===== src/rtl/fifo_rd_stream.sv =====
// FIFO read port to valid/ready stream adapter with a 2-entry out/skid buffer.
// Define FIFO_RD_STREAM_CNT_EN to build the beat_cnt accepted-beat counter.
module fifo_rd_stream #(
    parameter int DATA_WIDTH = 8,
    parameter int CNT_WIDTH  = 16
) (
    input  logic                  clk,
    input  logic                  rst,
    input  logic                  fifo_empty,
    input  logic [DATA_WIDTH-1:0] fifo_rd_data,
    output logic                  fifo_rd_en,
    output logic                  m_valid,
    input  logic                  m_ready,
    output logic [DATA_WIDTH-1:0] m_data
`ifdef FIFO_RD_STREAM_CNT_EN
    ,
    output logic [CNT_WIDTH-1:0]  beat_cnt
`endif
);

    logic                  skid_valid;
    logic [DATA_WIDTH-1:0] skid_data;
    logic                  inflight;
    logic                  pop;
    logic                  out_take;
    logic [2:0]            level;

    assign pop = m_valid & m_ready;

    // Slots that will be committed after this edge; a read is only issued if
    // its data is guaranteed a free slot when it lands next cycle.
    assign level      = {2'b00, m_valid} + {2'b00, skid_valid} + {2'b00, inflight} - {2'b00, pop};
    assign fifo_rd_en = ~rst & ~fifo_empty & (level < 3'd2);

    // Arriving data bypasses skid only when nothing older is waiting there.
    assign out_take = inflight & (~m_valid | (pop & ~skid_valid));

    always_ff @(posedge clk) begin
        if (rst) begin
            inflight   <= 1'b0;
            m_valid    <= 1'b0;
            m_data     <= '0;
            skid_valid <= 1'b0;
            skid_data  <= '0;
        end else begin
            inflight <= fifo_rd_en;
            if (pop && skid_valid) begin
                m_data <= skid_data;
                if (inflight) begin
                    skid_data <= fifo_rd_data;
                end else begin
                    skid_valid <= 1'b0;
                end
            end else if (out_take) begin
                m_valid <= 1'b1;
                m_data  <= fifo_rd_data;
            end else if (pop) begin
                m_valid <= 1'b0;
            end else if (inflight) begin
                skid_valid <= 1'b1;
                skid_data  <= fifo_rd_data;
            end
        end
    end

`ifdef FIFO_RD_STREAM_CNT_EN
    always_ff @(posedge clk) begin
        if (rst) begin
            beat_cnt <= '0;
        end else if (pop) begin
            beat_cnt <= beat_cnt + 1'b1;
        end
    end
`endif

endmodule

===== config.mk =====
export PLATFORM = asap7
export DESIGN_NAME = fifo_rd_stream
export DESIGN_NICKNAME = d
export VERILOG_FILES = /design/src/rtl/fifo_rd_stream.sv
export SDC_FILE = /design/constraint.sdc
export NUM_CORES = 1
export LEC_CHECK = 0
export BUFFER_PORTS_ARGS = -buffer_cell BUFx2_ASAP7_75t_R
export CAP_MARGIN = 20
export CORE_ASPECT_RATIO = 1.4
export CORE_MARGIN = 1.2
export CORE_UTILIZATION = 56
export CORNER = TC
export CTS_BUF_LIST = BUFx4_ASAP7_75t_R BUFx8_ASAP7_75t_R
export CTS_CLUSTER_DIAMETER = 5
export DETAILED_ROUTE_END_ITERATION = 10
export GPL_TIMING_DRIVEN = 0
export PLACE_DENSITY = 0.85
export SLEW_MARGIN = 20
export SYNTH_ARGS = -nofsm -noshare
export SYNTH_HDL_FRONTEND = slang
export SYNTH_SLANG_ARGS = --single-unit
export TNS_END_PERCENT = 20

===== constraint.sdc =====
# times in ps, capacitances in fF
create_clock -name clk -period 230 [get_ports clk]
set_clock_uncertainty 10 [all_clocks]
set_input_delay 46 -clock clk [delete_from_list [all_inputs] [get_ports clk]]
set_output_delay 46 -clock clk [all_outputs]
set_load 5 [all_outputs]

===== asap7_excerpts/config.mk =====
# From asap7/config.mk (excerpt)
# The design's config.mk overrides what is set with ?=.
export DONT_USE_CELLS          = *x1p*_ASAP7* *xp*_ASAP7*
export DONT_USE_CELLS          += SDF* ICG*
export IO_PLACER_H             ?= M4
export IO_PLACER_V             ?= M5
export PLACE_DENSITY ?= 0.60
export MIN_ROUTING_LAYER       ?= M2
export MIN_CLK_ROUTING_LAYER   ?= M4
export MAX_ROUTING_LAYER       ?= M7

===== asap7_excerpts/tech.lef =====
# From asap7/lef/asap7_tech_1x_201209.lef (excerpt)
LAYER M2
  TYPE ROUTING ;
  DIRECTION HORIZONTAL ;
  WIDTH 0.018 ;
  PITCH 0.045 0.036 ;
END M2
LAYER M3
  TYPE ROUTING ;
  DIRECTION VERTICAL ;
  PITCH 0.036 ;
  WIDTH 0.018 ;
END M3
LAYER M4
  TYPE ROUTING ;
  DIRECTION HORIZONTAL ;
  PITCH 0.048 ;
  WIDTH 0.024 ;
END M4
LAYER M5
  TYPE ROUTING ;
  DIRECTION VERTICAL ;
  PITCH 0.048 ;
  WIDTH 0.024 ;
END M5
LAYER M6
  TYPE ROUTING ;
  DIRECTION HORIZONTAL ;
  PITCH 0.064 ;
  WIDTH 0.032 ;
END M6
LAYER M7
  TYPE ROUTING ;
  DIRECTION VERTICAL ;
  PITCH 0.064 ;
  WIDTH 0.032 ;
  TYPE ROUTING ;
  DIRECTION VERTICAL ;
END M7
# From asap7/lef/asap7sc7p5t_28_R_1x_220121a.lef (excerpt)
SITE asap7sc7p5t
  CLASS CORE ;
  SIZE 0.054 BY 0.270 ;
END asap7sc7p5t

===== asap7_excerpts/setRC.tcl =====
# From asap7/setRC.tcl (excerpt)
# kohm/um and fF/um, for estimates until the routed wires are extracted.
set_layer_rc -layer M2 -resistance 4.62311E-02 -capacitance 1.84542E-01
set_layer_rc -layer M3 -resistance 3.63251E-02 -capacitance 1.53955E-01
set_layer_rc -layer M4 -resistance 2.03083E-02 -capacitance 1.89434E-01
set_layer_rc -layer M5 -resistance 1.93005E-02 -capacitance 1.71593E-01
set_layer_rc -layer M6 -resistance 1.18619E-02 -capacitance 1.76146E-01
set_layer_rc -layer M7 -resistance 1.25311E-02 -capacitance 1.47030E-01
set_wire_rc -signal -resistance 3.23151E-02 -capacitance 1.73323E-01
set_wire_rc -clock -resistance 5.13971E-02 -capacitance 1.44549E-01

===== asap7_excerpts/cells.lib =====
/* Parts of the Liberty data used for synthesis and timing (excerpt, values as in the source). It
   holds, for a selection of cell families, the type with the most total area after synthesis of the
   first run. Some cells of the worst setup path after synthesis of the first run are included.
   Delay tables are given for some arcs of that path. The other tables are samples, cut to their
   first index points. All files have the units and conditions of the first. Other cells, attributes
   and tables are omitted. */
/* asap7/lib/NLDM/asap7sc7p5t_INVBUF_RVT_TT_nldm_220122.lib.gz */
library (asap7sc7p5t_INVBUF_RVT_TT_nldm_211120) {
  delay_model : table_lookup;
  capacitive_load_unit (1,ff);
  leakage_power_unit : "1pW";
  time_unit : "1ps";
  voltage_unit : "1V";
  nom_temperature : 25;
  nom_voltage : 0.7;
  operating_conditions (PVT_0P7V_25C) {
    process : 1;
    temperature : 25;
    voltage : 0.7;
  }
  cell (INVx1_ASAP7_75t_R) {
    area : 0.04374;
    leakage_power () {
      value : 51.1588;
    }
    pin (Y) {
      direction : output;
      function : "!A";
      max_capacitance : 46.08;
    }
    pin (A) {
      direction : input;
      capacitance : 0.619928;
    }
  }
}
/* asap7/lib/NLDM/asap7sc7p5t_OA_RVT_TT_nldm_211120.lib.gz */
library (asap7sc7p5t_OA_RVT_TT_nldm_211120) {
  lu_table_template (delay_template_7x7_x1) {
    variable_1 : input_net_transition;
    variable_2 : total_output_net_capacitance;
  }
  power_lut_template (power_template_7x7_x1) {
    variable_1 : input_transition_time;
    variable_2 : total_output_net_capacitance;
  }
  cell (OA211x2_ASAP7_75t_R) {
    area : 0.11664;
    leakage_power () {
      value : 158.446;
    }
    pin (Y) {
      direction : output;
      function : "(A1 * B * C) + (A2 * B * C)";
      max_capacitance : 92.16;
      internal_power () {
        related_pin : "C";
        when : "(!A1 * A2 * B)";
        rise_power (power_template_7x7_x1) {
          index_1 ("5, 10");
          index_2 ("1.44, 2.88, 5.76");
          values ( \
            "0.182451, 0.188444, 0.196101", \
            "0.18054, 0.186668, 0.194851" \
          );
        }
      }
    }
    pin (A1) {
      direction : input;
      capacitance : 0.488092;
    }
    pin (A2) {
      direction : input;
      capacitance : 0.516908;
    }
    pin (B) {
      direction : input;
      capacitance : 0.393812;
    }
    pin (C) {
      direction : input;
      capacitance : 0.404454;
    }
  }
  cell (OA31x2_ASAP7_75t_R) {
    area : 0.2187;
    pin (Y) {
      direction : output;
      function : "(A1 * B1) + (A2 * B1) + (A3 * B1)";
      max_capacitance : 92.16;
      timing () {
        related_pin : "A1";
        timing_sense : positive_unate;
        timing_type : combinational;
        cell_rise (delay_template_7x7_x1) {
          index_1 ("5, 10, 20, 40, 80, 160, 320");
          index_2 ("1.44, 2.88, 5.76, 11.52, 23.04, 46.08, 92.16");
          values ( \
            "27.7144, 31.7288, 38.4731, 50.5846, 73.7354, 119.524, 210.814", \
            "29.1432, 33.15, 39.908, 52.0268, 75.1708, 120.955, 212.251", \
            "32.2112, 36.2225, 42.9794, 55.0856, 78.2454, 124.036, 215.332", \
            "38.744, 42.7384, 49.4317, 61.4898, 84.6528, 130.454, 221.752", \
            "48.8589, 52.9174, 59.7729, 71.9929, 95.2222, 141.029, 232.328", \
            "63.0515, 67.3763, 74.3398, 86.5753, 109.792, 155.932, 247.204", \
            "82.9776, 87.7641, 95.0835, 107.47, 130.645, 176.516, 268.648" \
          );
        }
      }
    }
    pin (A1) {
      direction : input;
      capacitance : 0.881756;
    }
    pin (A2) {
      direction : input;
      capacitance : 0.886317;
    }
    pin (A3) {
      direction : input;
      capacitance : 1.06364;
    }
    pin (B1) {
      direction : input;
      capacitance : 0.5018;
    }
  }
}
/* asap7/lib/NLDM/asap7sc7p5t_SEQ_RVT_TT_nldm_220123.lib */
library (asap7sc7p5t_SEQ_RVT_TT_nldm_220123) {
  power_lut_template (passive_power_template_7x1) {
    variable_1 : input_transition_time;
  }
  cell (DFFHQNx1_ASAP7_75t_R) {
    area : 0.2916;
    leakage_power () {
      value : 229.737;
    }
    pin (QN) {
      direction : output;
      function : "IQN";
      max_capacitance : 46.08;
    }
    pin (CLK) {
      direction : input;
      capacitance : 0.474736;
      internal_power () {
        when : "(!D * !QN)";
        fall_power (passive_power_template_7x1) {
          index_1 ("5, 10, 20");
          values ( \
            "0.573837, 0.570405, 0.564506" \
          );
        }
      }
    }
    pin (D) {
      direction : input;
      capacitance : 0.558822;
    }
    ff (IQN,IQNN) {
      clocked_on : "CLK";
      next_state : "!D";
    }
  }
}
/* asap7/lib/NLDM/asap7sc7p5t_SIMPLE_RVT_TT_nldm_211120.lib.gz */
library (asap7sc7p5t_SIMPLE_RVT_TT_nldm_211120) {
  lu_table_template (delay_template_7x7_x1) {
    variable_1 : input_net_transition;
    variable_2 : total_output_net_capacitance;
  }
  cell (AND4x1_ASAP7_75t_R) {
    area : 0.10206;
    leakage_power () {
      value : 92.1278;
    }
    pin (Y) {
      direction : output;
      function : "(A * B * C * D)";
      max_capacitance : 46.08;
      timing () {
        related_pin : "B";
        timing_sense : positive_unate;
        timing_type : combinational;
        cell_rise (delay_template_7x7_x1) {
          index_1 ("5, 10, 20, 40, 80, 160, 320");
          index_2 ("0.72, 1.44, 2.88, 5.76, 11.52, 23.04, 46.08");
          values ( \
            "27.9987, 32.177, 39.1535, 51.4281, 74.5674, 120.1, 210.929", \
            "29.0644, 33.2194, 40.2012, 52.5087, 75.6358, 121.175, 212.004", \
            "31.2459, 35.3909, 42.3627, 54.6418, 77.7874, 123.332, 214.163", \
            "35.6354, 39.8292, 46.6872, 59.0501, 82.215, 127.782, 218.62", \
            "42.0412, 46.3338, 53.5603, 66.1227, 89.52, 135.085, 225.929", \
            "51.1618, 55.6198, 62.8849, 75.5051, 99.0719, 145.125, 235.973", \
            "64.4875, 69.4905, 77.0431, 90.1199, 113.503, 159.265, 250.59" \
          );
        }
      }
    }
    pin (A) {
      direction : input;
      capacitance : 0.59462;
    }
    pin (B) {
      direction : input;
      capacitance : 0.552521;
    }
    pin (C) {
      direction : input;
      capacitance : 0.549304;
    }
    pin (D) {
      direction : input;
      capacitance : 0.567779;
    }
  }
  cell (NAND2x1_ASAP7_75t_R) {
    area : 0.08748;
    leakage_power () {
      value : 91.2355;
    }
    pin (Y) {
      direction : output;
      function : "(!A) + (!B)";
      max_capacitance : 46.08;
    }
    pin (A) {
      direction : input;
      capacitance : 0.990183;
    }
    pin (B) {
      direction : input;
      capacitance : 0.990331;
    }
  }
}

Word level (Yosys, flattened, before mapping). Index checks and enable logic that the tools add are counted.

Register bits: 19. Input bits: 12. Output and inout bits: 10. Word-level logic and storage cells: 43.

Add/sub/neg operators: 3. Order comparisons: 1. Equality and inequality tests: 3. Muxes and demuxes: 13. Bitwise logic cells: 11. Reduce and logical (&&, ||, !) cells: 7.

Operator list (count): two-way mux 8 bit (6); two-way mux 1 bit (7); nonzero test 2 bit (3); bitwise AND 1 bit (5); inverter 1 bit (5); inequality test 2 x 1 -> 1 bit (second input constant) (2); AND reduction 2 bit (2); AND reduction 4 bit (1); adder 2 x 1 -> 3 bit (1); less-than comparator 3 x 2 -> 1 bit (second input constant) (1); subtractor 3 x 1 -> 3 bit (1); adder 1 x 1 -> 2 bit (1); inequality test 2 bit (second input constant) (1); logical AND 1 bit (1); OR 1 bit (1).

Depth between registers and ports, before layout. Gate-level depths: netlist of the first run.

Depth in word-level cells: 6. Gate-level depth with buffers: 5. Depth with buffers taken out: 3.

Worst setup path before layout of the first run. Ideal clock, no wire load.

Path kind: flip-flop to flip-flop. Start: register m_valid. End: register m_data[0]. Library setup time: 19.9 ps. Arrival: 190.2 ps. Required time: 200.1 ps. Path slack: 9.9 ps. Stages on the path, launching flop included: 4. Path buffers: 0. Period minus slack after synthesis: 220.1 ps. Path through: DFFHQNx1 -> INVx1 -> AND4x1 -> OA31x2.

Cells in the longest elaborated chain, start to end: 5. Elaborated cells between the ends (all ways): 8. Classes of those cells: mux: 1; bitwise: 5; reduce/logical: 2.

Ends and longest elaborated chain: from (decl) (line 12) `output logic m_valid,`; from (signal assigned) (line 41) `m_valid <= 1'b0;`; from (signal assigned) (line 55) `m_valid <= 1'b1;`; from (signal assigned) (line 58) `m_valid <= 1'b0;`; bitwise AND 1 bit (line 28) `assign pop = m_valid & m_ready;`; bitwise AND 1 bit (line 36) `assign out_take = inflight & (~m_valid | (pop & ~skid_valid));`; OR 1 bit (line 36); bitwise AND 1 bit (line 36); nonzero test 2 bit (no source line); to (signal assigned) (line 48) `m_data <= skid_data;`; to (signal assigned) (line 56) `m_data <= fifo_rd_data;`; to (decl) (line 14) `output logic [DATA_WIDTH-1:0] m_data`.

Several ways; a longest one is shown, not always the timed one. A chain may end at the register's enable or synchronous reset.

Worst setup path in the final report of the first run.
Start: register m_valid. End: output fifo_rd_en.

Cells in the longest elaborated chain, start to end: 5. Elaborated cells between the ends (all ways): 6. Classes of those cells: add/sub: 3; order compare: 1; bitwise: 2.

Ends and longest elaborated chain: adder 1 x 1 -> 2 bit (line 32) `assign level = {2'b00, m_valid} + {2'b00, skid_valid} + {2'b00, inflight} - {2'b00, pop};`; adder 2 x 1 -> 3 bit (line 32); subtractor 3 x 1 -> 3 bit (*) (line 32); less-than comparator 3 x 2 -> 1 bit (*) (line 33) `assign fifo_rd_en = ~rst & ~fifo_empty & (level < 3'd2);`; bitwise AND 1 bit (*) (line 33); to (decl) (line 11) `output logic fifo_rd_en,`.

Every way passes the cells marked *; elsewhere a longest branch is shown, timed or not.

The excerpt's cells in the synthesized netlist of the first run.
Cells by type: DFFHQNx1 (count 19, area 5.540 um^2); OA211x2 (count 15, area 1.750 um^2); OA31x2 (count 7, area 1.531 um^2); INVx1 (count 22, area 0.962 um^2); AND4x1 (count 8, area 0.816 um^2); NAND2x1 (count 8, area 0.700 um^2); types not in the excerpt (13) (count 29, area 3.033 um^2); all cells (count 108, area 14.332 um^2).

Cell delays on the worst setup path before layout of the first run. Ideal clock, no wire load.

Path kind: flip-flop to flip-flop. Clock arrival at the launching flip-flop: 0.0 ps.

Arc by arc: DFFHQNx1 (arc CLK -> QN, edges rise -> fall, input slew 0.0 ps, load 4.07 fF, arc delay 62.3 ps, output arrival 62.3 ps); INVx1 (arc A -> Y, edges fall -> rise, input slew 42.5 ps, load 9.42 fF, arc delay 55.2 ps, output arrival 117.5 ps); AND4x1 (arc B -> Y, edges rise -> rise, input slew 86.9 ps, load 0.87 fF, arc delay 43.7 ps, output arrival 161.2 ps); OA31x2 (arc A1 -> Y, edges rise -> rise, input slew 17.4 ps, load 0.56 fF, arc delay 28.9 ps, output arrival 190.2 ps).

Arrival: 190.2 ps. Required time: 200.1 ps. Path slack: 9.9 ps.

==> impl_summary.md, run 1 <==
Status
The flow ran to the end, but the final reports show violations. The final reports fail on negative setup slack.

CTS
In this run the number of H-tree levels came out at 1. After clock tree synthesis, the clock-pin slew on the worst setup and hold paths is 21 ps. Clock latency on the worst-skew pair, taken at its later pin, is 51 ps. No sink is reached through more buffers than the 2 on the longest clock path. The number of clock buffers added by TritonCTS is 3. The clock root buffer is BUFx4_ASAP7_75t_R. The total number of clock tree sinks is 19. TritonCTS built the clock tree.

STA
In this run the tightest slew margin relative to its limit is 0.8250. For the finished layout, the period the worst path requires is 260.7 ps. The period utilization is 1.134. For the pin with the worst max-slew slack, the measured transition is 56.01 ps. The number of slew-limit violations in the final report was 0.

On the final layout, the worst hold slack is 4.462 ps. The total negative slack is -38.22 ps. Based on the critical path, the design can be clocked at up to 3835 MHz.

Setup violations remaining at the end of the flow were counted as 2. After layout, the worst setup slack is -30.74 ps. Setup repair after global routing could not meet its margin everywhere. The number of hold violations in the final report is 0.

Place
The post-placement worst setup slack is -18.73 ps. After legalization and detailed placement, the total HPWL measured 196.4 µm. The count of buffers inserted at the top-level ports is 21. At the end of routability-driven placement, the weighted congestion stood at 0.4653.

Floorplanning
The initial cell density of the core is 0.6001. The die height is 8.385 µm. The number of placement rows is 21.

From left edge to right edge, the die measures 6.675 µm. The count of pins on the block boundary is 22. The floorplan step defined a core boundary enclosing 23.88 µm². The die footprint is 55.97 µm².

Global routing
Entering global routing, the biggest net connects 11 pins. The total routing usage reported by global routing is 0.06091. The total overflow left after global routing is 0. The first global-routing pass estimated 425 µm of wire. The number of global-route vias before repair is 1066.

Setup path
The worst setup path is captured at a primary output. Data on the critical path arrives at its endpoint at 205 ps. Of all nets on the critical path, the largest fanout is 2. STA classifies the critical path startpoint as a flop. The critical path in this run is classified as reg -> out. The number of buffers and inverters on the critical path is 1. The required time at the endpoint of the critical path is 174 ps. The cell type group with the largest total delay on the critical path is flip-flops. The maximum single-stage delay on the critical path is 55 ps. Traced cell by cell, the critical path runs through OR2x2 -> MAJx2 -> AND3x1 -> BUFx3. For this design, the slowest cell found on the critical path is DFFHQNx1_ASAP7_75t_R.

Synthesis
Counting flops and latches in the post-synthesis netlist gives 19. The number of warnings printed during yosys synthesis is 1. Summing every instance area after synthesis gives 14.33 µm². The number of different library cells in the post-synthesis netlist is 19. For this run, the register share of the synthesized area comes to 0.3866. Synthesis produced a netlist with a net count of 120.

In the synthesized netlist, the number of instances is 108. The synthesized area per cell is 0.1327 µm².

Finish
In the layout the commonest cells are 24 x BUFx2_ASAP7_75t_R, 21 x INVx1_ASAP7_75t_R, 18 x DFFHQNx1_ASAP7_75t_R. At the end of the flow the core is filled with cells to 0.7705. The commonest non-fill, non-tap cell in the layout is BUFx2_ASAP7_75t_R. The area growth from synthesis to layout is 28.38%. 0 antenna diodes ended up in the layout. In the final layout, the share of cells above drive strength 1 is 0.5252. The final layout contains 152 nets.

Power and ir drop
Power spread over the standard cell area amounts to 11080 nW/µm². Across the VDD grid, the largest voltage drop is 0.004721 V. In this run the static leakage power is 17.61 nW.

Min path
The class of the tightest hold or removal check is in -> reg.

Routing
The first detailed-routing pass ran for 4 iterations. In the routed design, unresolved DRC markers number 0. The total number of vias is 1072. The number of DRC markers in iteration 0 is 34.

Summed over all layers, the routed wires come to 259 µm. The post-detailed-route via-to-cell ratio is 5.923. Once detail routing completed, the nets flagged for antenna violations numbered 0.

The final routed wire length divided by cell count is 1.431 µm.

Flow run
Across the run, the number of max-cap violations was 0.
## per-layer routing
layer	vias to the layer above	track usage	routed length, µm
M5	0	0.03618	15
M7	-	0	0
M1	439	-	-
M3	55	0.1241	131
M2	559	0.1177	94
M6	0	0	0
M4	19	0.02082	17
## synth_stat cells
library cell / count / share of area
BUFx6f_ASAP7_75t_R: 2 / 0.020
AO21x1_ASAP7_75t_R: 2 / 0.012
MAJx2_ASAP7_75t_R: 1 / 0.0092
NOR2x1_ASAP7_75t_R: 3 / 0.018
INVx1_ASAP7_75t_R: 22 / 0.067
BUFx2_ASAP7_75t_R: 3 / 0.015
OR2x2_ASAP7_75t_R: 1 / 0.0061
OA31x2_ASAP7_75t_R: 7 / 0.11
AOI21x1_ASAP7_75t_R: 1 / 0.0081
AO211x2_ASAP7_75t_R: 1 / 0.016
OA211x2_ASAP7_75t_R: 15 / 0.12
AND2x2_ASAP7_75t_R: 1 / 0.0061
OR4x1_ASAP7_75t_R: 1 / 0.0071
AND4x1_ASAP7_75t_R: 8 / 0.057
DFFHQNx1_ASAP7_75t_R: 19 / 0.39
NAND2x1_ASAP7_75t_R: 8 / 0.049
OAI21x1_ASAP7_75t_R: 2 / 0.016
OA21x2_ASAP7_75t_R: 9 / 0.064
AND3x1_ASAP7_75t_R: 2 / 0.012
## final cells by class
| cell class | instances | area (µm²) |
|---|---|---|
| Sequential cell | 19 | 5.555 |
| Tap cell | 42 | 1.225 |
| Clock buffer | 4 | 0.4082 |
| Inverter | 22 | 1.035 |
| Multi-Input combinational cell | 62 | 7.319 |
| Buffer | 5 | 0.5103 |
| Timing Repair Buffer | 27 | 2.347 |
| Fill cell | 132 | 5.482 |
## tightest hold or removal path, cell delays in order
cell	delay (ps)
BUFx2_ASAP7_75t_R	14
INVx1_ASAP7_75t_R	8
AND3x1_ASAP7_75t_R	15
## final timing paths
path / startpoint / endpoint / slack, ps / depth (start not counted)
worst max register to register: m_valid / skid_data[6] / 4 / 6
worst min register to register: m_data[6] / m_data[6] / 58 / 2
worst max-delay path: m_valid / fifo_rd_en / -31 / 4
worst min-delay path: fifo_empty / inflight / 4 / 3
## what timing repair did
item,in CTS,in global routing
gates resized for setup,8,7
pin swaps,2,1
hold buffers,2,0
setup endpoints to repair,2,4
gates cloned,0,0
setup buffers,3,1
endpoints found under the hold margin,2,0
## sequential cells by signal, indices dropped and copies added (netlist names)
register and cells:
skid_valid 1, m_valid 1, skid_data 8, m_data 8
inflight 1
## power by group
part / internal [mW] / total, mW / switching [mW]
clock: 0.0313 / 0.0605 / 0.0292
sequential: 0.102 / 0.104 / 0.00169
combinational: 0.0183 / 0.0393 / 0.0210
total: 0.152 / 0.204 / 0.0520
## per-stage QoR
stage	cells	power, mW	instance area [µm²]
2_1_floorplan	108	0.1334	14.33
3_3_place_gp	171	0.1423	17.09
3_5_place_dp	171	0.1428	17.09
4_1_cts	180	0.2026	18.05
5_1_grt	181	0.2107	18.40
6_report	181	0.2039	18.40
## logic make-up (layout without fill, tap and decap cells)
family                   after synthesis  after routing  share of synthesized area
buffers and inverters                 27             58                     0.1027
AO/OA/AOI/OAI                         37             37                     0.3459
flip-flops                            19             19                     0.3866
AND/OR/NAND/NOR                       24             24                     0.1556
adder cells (fa/ha/maj)                1              1                   0.009156
(Power assumes the default switching activity.)
==> run 2, diff against run 1 <==
- ABC_AREA: default -> 1
- CORE_UTILIZATION: 56 -> 58
- HOLD_SLACK_MARGIN: default -> 15.0
- PLACE_DENSITY: 0.85 -> 0.86
- clock period: 230 -> 260 ps (I/O delays scaled with it)
==> impl_summary.md, run 2 <==
Floorplanning
The number of placement rows is 22. The floorplan step defined a die boundary enclosing 60.11 µm². The die height is 8.706 µm. Pin placement for this block handled 22 I/O pins.

For this configuration, the core starts out at a cell density of 0.6264. In this run the horizontal extent of the chip is 6.904 µm. In this run the standard cell core region covers 26.30 µm².

Global routing
The first-pass GRT wire length is 437 µm. The total routing usage reported by global routing is 0.05454. The number of global-route vias before repair came to 1070. The largest net degree at the start of global routing is 11. The sum of overflow across all layers after global routing is 0.

Routing
The number of DRC markers in iteration 0 is 17. After detailed routing, the average wire length per cell comes to 1.172 µm. The number of detailed-routing iterations run before antenna repair is 2.

The count of nets left with antenna violations once routing finished came out at 0. The total wire length is 239 µm. Dividing the detail-routed via count by the number of cells gives 5.358. The total number of vias is 1093. The DRC violations left is 0.

Power and ir drop
In this run the power density over the cells is 9645 nW/µm². The leakage power is 17.38 nW. The maximum ir drop on the vdd rail is 0.005970 V.

Setup path
The flop-to-flop setup slack is 20 ps. The worst endpoint data arrival time is 221 ps. The worst setup path is captured at a primary output.

In this run the worst setup path begins at m_valid. The type of the setup path with the least slack is reg -> out. The startpoint kind of the worst setup timing path is a flop. The required time at the endpoint of the critical path is 198 ps. The capture point of the worst reg-to-reg path is m_data[4]. The largest driver fanout on the critical path is 3.

The path depth of the worst reg2reg path is 8. The launching point of the worst reg2reg path is m_valid.

Synthesis
After synthesis the netlist holds a flip-flop and latch count of 19. After synthesis, the most frequently instantiated cells are 25 x INVx1_ASAP7_75t_R, 25 x OAI21x1_ASAP7_75t_R, 19 x DFFHQNx1_ASAP7_75t_R. The post-synth net total is 138.

In this run the cell area of the synthesized design comes to 16.48 µm². For this run, the number of Yosys warnings is 1. The fraction of post-synthesis cell area in the top cell type by area is 0.3363.

The synthesized area per cell is 0.1308 µm². The share of the yosys chip area belonging to registers is 0.3363. The most used flip-flop cell after synthesis is DFFHQNx1_ASAP7_75t_R. After synthesis, the netlist uses 20 different library cells.

In the post-synthesis netlist, the biggest area contributors are DFFHQNx1_ASAP7_75t_R 34%, OAI21x1_ASAP7_75t_R 18%, AOI21x1_ASAP7_75t_R 12%. The cell type with the largest total area after synthesis is DFFHQNx1_ASAP7_75t_R. After technology mapping, the gate count stands at 126. Of all flip-flops after synthesis, the portion carrying an async set or reset was 0.

Finish
The library cells used most frequently in the layout, excluding fill and tap cells, are 25 x INVx1_ASAP7_75t_R, 25 x OAI21x1_ASAP7_75t_R, 24 x BUFx2_ASAP7_75t_R. The number of antenna diodes is 0. The final layout contains 173 nets.

In the final layout, the registers with the most flip-flops are m_data: 8 flops, skid_data: 8 flops. The area growth from synthesis to layout is 24.34%. The layout cell share with drive strength beyond 1 is 0.3125.

Min path
In this run the worst hold path is classified as in -> reg. The worst hold path terminates at skid_data[2]. Counting instances, the worst hold path has a depth of 3. In this run the most critical hold path is launched from fifo_rd_data[2].

Place
The post-detailed-placement half-perimeter wirelength is 205.9 µm. The count of buffers inserted at the top-level ports is 21. The congestion estimate from routability-driven global placement came to 0.4736.

STA
For this run, the top clock speed supported by timing is 3530 MHz. The worst setup slack after layout is -23.29 ps. The number of slew-limit violations in the final report is 0. In this run the tightest slew margin relative to its limit is 0.6542. Hold is met by 15.05 ps. The slew of the pin with the lowest slew margin is 110.7 ps. The total negative slack is -23.29 ps. The number of hold violations in the final report was 0. Setup repair after global routing could not meet its margin everywhere. Dividing the final minimum period by the clock period gives 1.090. The routed design could run at a clock period as short as 283.3 ps.

Setup violations remaining at the end of the flow were counted as 1.

Status
The checks that failed: negative setup slack. The run finished, with violations left.

CTS
The worst-skew pair later-pin latency is 51 ps. In this run the deepest clock path goes through 2 buffers. The H-tree level count is 1. TritonCTS built the clock tree.

The clock transition at the registers of the reported paths is 21 ps. The total number of clock tree sinks is 19. TritonCTS created 3 clock buffers. The clock root buffer is BUFx4_ASAP7_75t_R.

Flow run
Across the run, the number of max-cap violations was 0.
-- run 2: cell types whose count changed in the layout (fill, tap and decap cells not counted), sizes merged, moves of 4 or more --
cell	before	now
AOI21	1	17
INV	22	28
NAND3	0	8
OAI21	2	25
AND4	8	0
OA21	9	1
NAND2	8	12
OA211	15	0
OA31	7	0
BUF	36	41
-- run 2: kinds of logic after synthesis --
kind of cell           Yosys count  synth area share
AND/OR/NAND/NOR                 27            0.1965
flip-flops                      19            0.3363
AO/OA/AOI/OAI                   45            0.3142
buffers and inverters           35            0.1531
-- run 2: power by group --
group	switching, mW	internal (mW)	leakage (nW)	total, mW
logic	0.0295	0.0195	12.7	0.0490
registers	0.00317	0.0920	4.23	0.0952
clock network	0.0257	0.0277	0.477	0.0534
total	0.0584	0.139	17.4	0.198
-- run 2: metal layers --
metal / GRT usage / up-vias / part of all wire / routed length [µm]
M1: - / 467 / - / -
M2: 0.1051 / 575 / 0.38 / 91
M3: 0.1125 / 37 / 0.50 / 120
M4: 0.02106 / 14 / 0.063 / 15
M5: 0.02633 / 0 / 0.050 / 12
M6: 0 / 0 / 0 / 0
M7: 0 / - / 0 / 0
-- run 2: cell type report --
class,count,area [µm²]
clock buffers,4,0.4082
flip-flops and latches,19,5.540
repair buffers,30,2.274
inverters,28,1.400
fillers,133,5.817
plain buffers,7,1.166
well taps,44,1.283
multi-input cells,72,8.413
-- run 2: how the worst max path moves through the flow --
| stage | slack, ps | depth (start not counted) | end |
|---|---|---|---|
| after floorplan | 16 | 4 | fifo_rd_en |
| after global placement | 3 | 5 | fifo_rd_en |
| after detailed placement | 2 | 5 | fifo_rd_en |
| after CTS | -24 | 6 | fifo_rd_en |
| after global routing | -29 | 6 | fifo_rd_en |
| final | -23 | 6 | fifo_rd_en |
-- run 2: repair_timing --
action	4_1_cts	5_1_grt
setup buffers	4	0
resized for setup	5	1
endpoints found under the setup margin	1	2
pin swaps	2	1
cloned	0	0
endpoints found under the hold margin	4	1
hold buffers	4	1
-- run 2: through the flow --
| stage | power (mW) | cells | worst slack, ps | instance area (µm²) | util |
|---|---|---|---|---|---|
| final | 0.1976 | 204 | -23.29 | 20.48 | 0.7788 |
| after global routing | 0.2040 | 204 | -29.37 | 20.48 | 0.7788 |
| after CTS | 0.1983 | 203 | -24.11 | 20.40 | 0.7755 |
| after detailed placement | 0.1452 | 191 | 2.003 | 19.29 | 0.7334 |
| after global placement | 0.1445 | 191 | 2.513 | 19.29 | 0.7334 |
| after floorplan | 0.1343 | 126 | 16.19 | 16.48 | - |
-- run 2: worst max-delay path, stage by stage, from the launching register on --
cell and delay, ps:
DFFHQNx1_ASAP7_75t_R 55, BUFx12_ASAP7_75t_R 28, INVx11_ASAP7_75t_R 7, NAND2x2_ASAP7_75t_R 9, AO21x1_ASAP7_75t_R 22, AND3x1_ASAP7_75t_R 25
BUFx3_ASAP7_75t_R 23
==> run 3, diff against run 2 <==
- CORE_ASPECT_RATIO: 1.4 -> 0.75
==> impl_summary.md, run 3 (synthesis results as in run 2) <==
Power and ir drop
For this design the ratio of total power to cell area is 9751 nW/µm². Across the VDD grid, the largest voltage drop is 0.002087 V. The leakage power is 17.78 nW.

STA
Of the available clock period, the critical path in the final layout requires 1.101. The number of hold violations in the final report came to 0. The worst hold slack is 16.42 ps. The slew of the pin with the lowest slew margin is 116.9 ps. In the post-route analysis, the smallest setup slack over all paths is -26.14 ps. The number of slew-limit violations in the final report is 0.

The maximum clock frequency is 3495 MHz. Setup violations remaining at the end of the flow were counted as 1. Setup repair after global routing could not meet its margin everywhere.

The worst pin sits at a relative slew slack of 0.6345. The final period demand of the worst path is 286.1 ps.

CTS
The maximum root-to-sink buffer count is 2. In this run, CTS created clock tree buffers numbering 3. TritonCTS built the clock tree.

The clock reaches the later pin of the worst-skew pair after 51 ps. The total number of clock tree sinks is 19. The H-tree level count is 1. The clock root buffer is BUFx4_ASAP7_75t_R. After clock tree synthesis, the clock-pin slew on the worst setup and hold paths is 21 ps.

Place
Detailed placement ended at an HPWL of 202.8 µm. The post-placement worst setup slack is 0.3207 ps. The routability congestion estimate from global placement is 0.4874.

The cell area after placement is 18.94 µm². The cell total after placement is 179. The count of buffers inserted at the top-level ports is 21.

Floorplanning
The floorplan step defined a die boundary enclosing 60.01 µm². The initialized floorplan defines 16 standard-cell rows. From left edge to right edge, the die measures 8.554 µm. The core region is 26.36 µm². During I/O placement, the number of pins put on the boundary was 22.

Measured along the y axis, the die boundary spans 7.016 µm. The initial cell density of the core is 0.6250.

Routing
The total number of vias is 1120. The count of nets left with antenna violations after detail routing is 0. The post-detailed-route via-to-cell ratio is 5.714. The pre-antenna-repair detailed-routing pass consisted of 3 iterations. The final routed wire length divided by cell count is 1.306 µm. The number of DRC markers in iteration 0 is 6. In the routed design, unresolved DRC markers number 0.

The routed design has 256 µm of wire.

Finish
In the final layout, the registers with the most flip-flops are m_data: 8 flops, skid_data: 8 flops. Relative to the synthesized area, the layout overhead comes to 24.07%. Measured on the finished design, the core utilization comes to 0.7754. The multi-input gate area in the final layout is 8.413 µm². The top cell types in the final layout, fill and taps aside, are 27 x BUFx2_ASAP7_75t_R, 25 x INVx1_ASAP7_75t_R, 25 x OAI21x1_ASAP7_75t_R. Excluding fillers, the count of instances in the completed layout stands at 196.

Summing all non-filler instances in the final layout gives an area of 20.44 µm². After the last flow step, the layout net total stands at 177. The storage element area is 5.540 µm².

0 antenna diodes ended up in the layout. The layout cell share with drive strength beyond 1 is 0.3293. The filler cells instantiated in the layout total 125. The library cell used most frequently in the layout, excluding fill and tap cells, is BUFx2_ASAP7_75t_R.

Min path
Counting instances, the worst hold path has a depth of 3. The path class of the tightest hold or removal check is in -> reg. The startpoint of the lowest-slack hold path is fifo_empty. The path with the worst hold slack has its endpoint at inflight.

Setup path
The required time at the endpoint of the critical path is 198 ps. Data arrives at the worst endpoint at 224 ps. The type of the setup path with the least slack is reg -> out. The launching point of the worst reg2reg path is m_valid.

The largest driver fanout on the critical path is 3. The worst setup path is launched from a flop. The kind of capture point of the worst setup path is a primary output. The endpoint identified for the worst register-to-register timing path is m_data[4]. In this run the worst setup path begins at m_valid.

The path depth of the worst reg2reg path is 8. Across all register-to-register paths, the minimum setup slack is 16 ps.

Flow run
Across the run, the number of max-cap violations was 0.

Status
The run finished, with violations left. The final reports fail on negative setup slack.

Global routing
The first global-routing pass estimated 446 µm of wire. In the global route stage, overall resource usage came out at 0.05682. For this run the aggregate overflow at the end of global routing stands at 0. The number of global-route vias before repair is 1046. The largest net degree at the start of global routing is 11.
[run 3: stage by stage]
stage	TNS, ps	power (mW)
6_report	-26.14	0.1993
5_1_grt	-32.76	0.2056
4_1_cts	-25.09	0.1992
3_5_place_dp	0	0.1452
3_3_place_gp	0	0.1447
2_1_floorplan	0	0.1343
[run 3: critical path: stages, from the launching register on]
cell	delay, ps
DFFHQNx1_ASAP7_75t_R	56
BUFx12_ASAP7_75t_R	29
INVx11_ASAP7_75t_R	7
NAND2x2_ASAP7_75t_R	9
AO21x1_ASAP7_75t_R	22
AND3x1_ASAP7_75t_R	26
BUFx3_ASAP7_75t_R	24
[run 3: how the worst max path moves through the flow]
| stage | endpoint | slack (ps) | cells after the start |
|---|---|---|---|
| 2_1_floorplan | fifo_rd_en | 16 | 4 |
| 3_3_place_gp | fifo_rd_en | 1 | 5 |
| 3_5_place_dp | fifo_rd_en | 0.3 | 5 |
| 4_1_cts | fifo_rd_en | -25 | 6 |
| 5_1_grt | fifo_rd_en | -33 | 6 |
| 6_report | fifo_rd_en | -26 | 6 |
[run 3: final cells by class]
type | instances | area share
tap | 32 | 0.04565
clock buffer | 4 | 0.01997
inverter | 28 | 0.06847
sequential | 19 | 0.2710
buffer | 7 | 0.05706
timing repair buffer | 34 | 0.1262
multi-input combinational | 72 | 0.4116
[run 3: routing by layer]
layer | up-vias | routed length [µm] | global-route usage
M3 | 53 | 112 | 0.09703
M6 | 0 | 0 | 0
M5 | 0 | 14 | 0.02516
M2 | 578 | 103 | 0.1306
M1 | 475 | - | -
M4 | 14 | 26 | 0.02656
M7 | - | 0 | 0
[run 3: power breakdown]
part	switching (mW)	internal, mW	total [mW]	leakage [nW]
Combinational	0.0300	0.0202	0.0502	13.1
Clock	0.0262	0.0277	0.0539	0.477
Sequential	0.00322	0.0920	0.0952	4.23
[run 3: timing repair]
action / in CTS / in global routing
setup endpoints to repair: 1 / 2
gates cloned: 0 / 0
pin swaps: 2 / 1
gates resized for setup: 5 / 1
hold endpoints to repair: 7 / 1
setup buffers: 4 / 1
hold buffers: 7 / 1
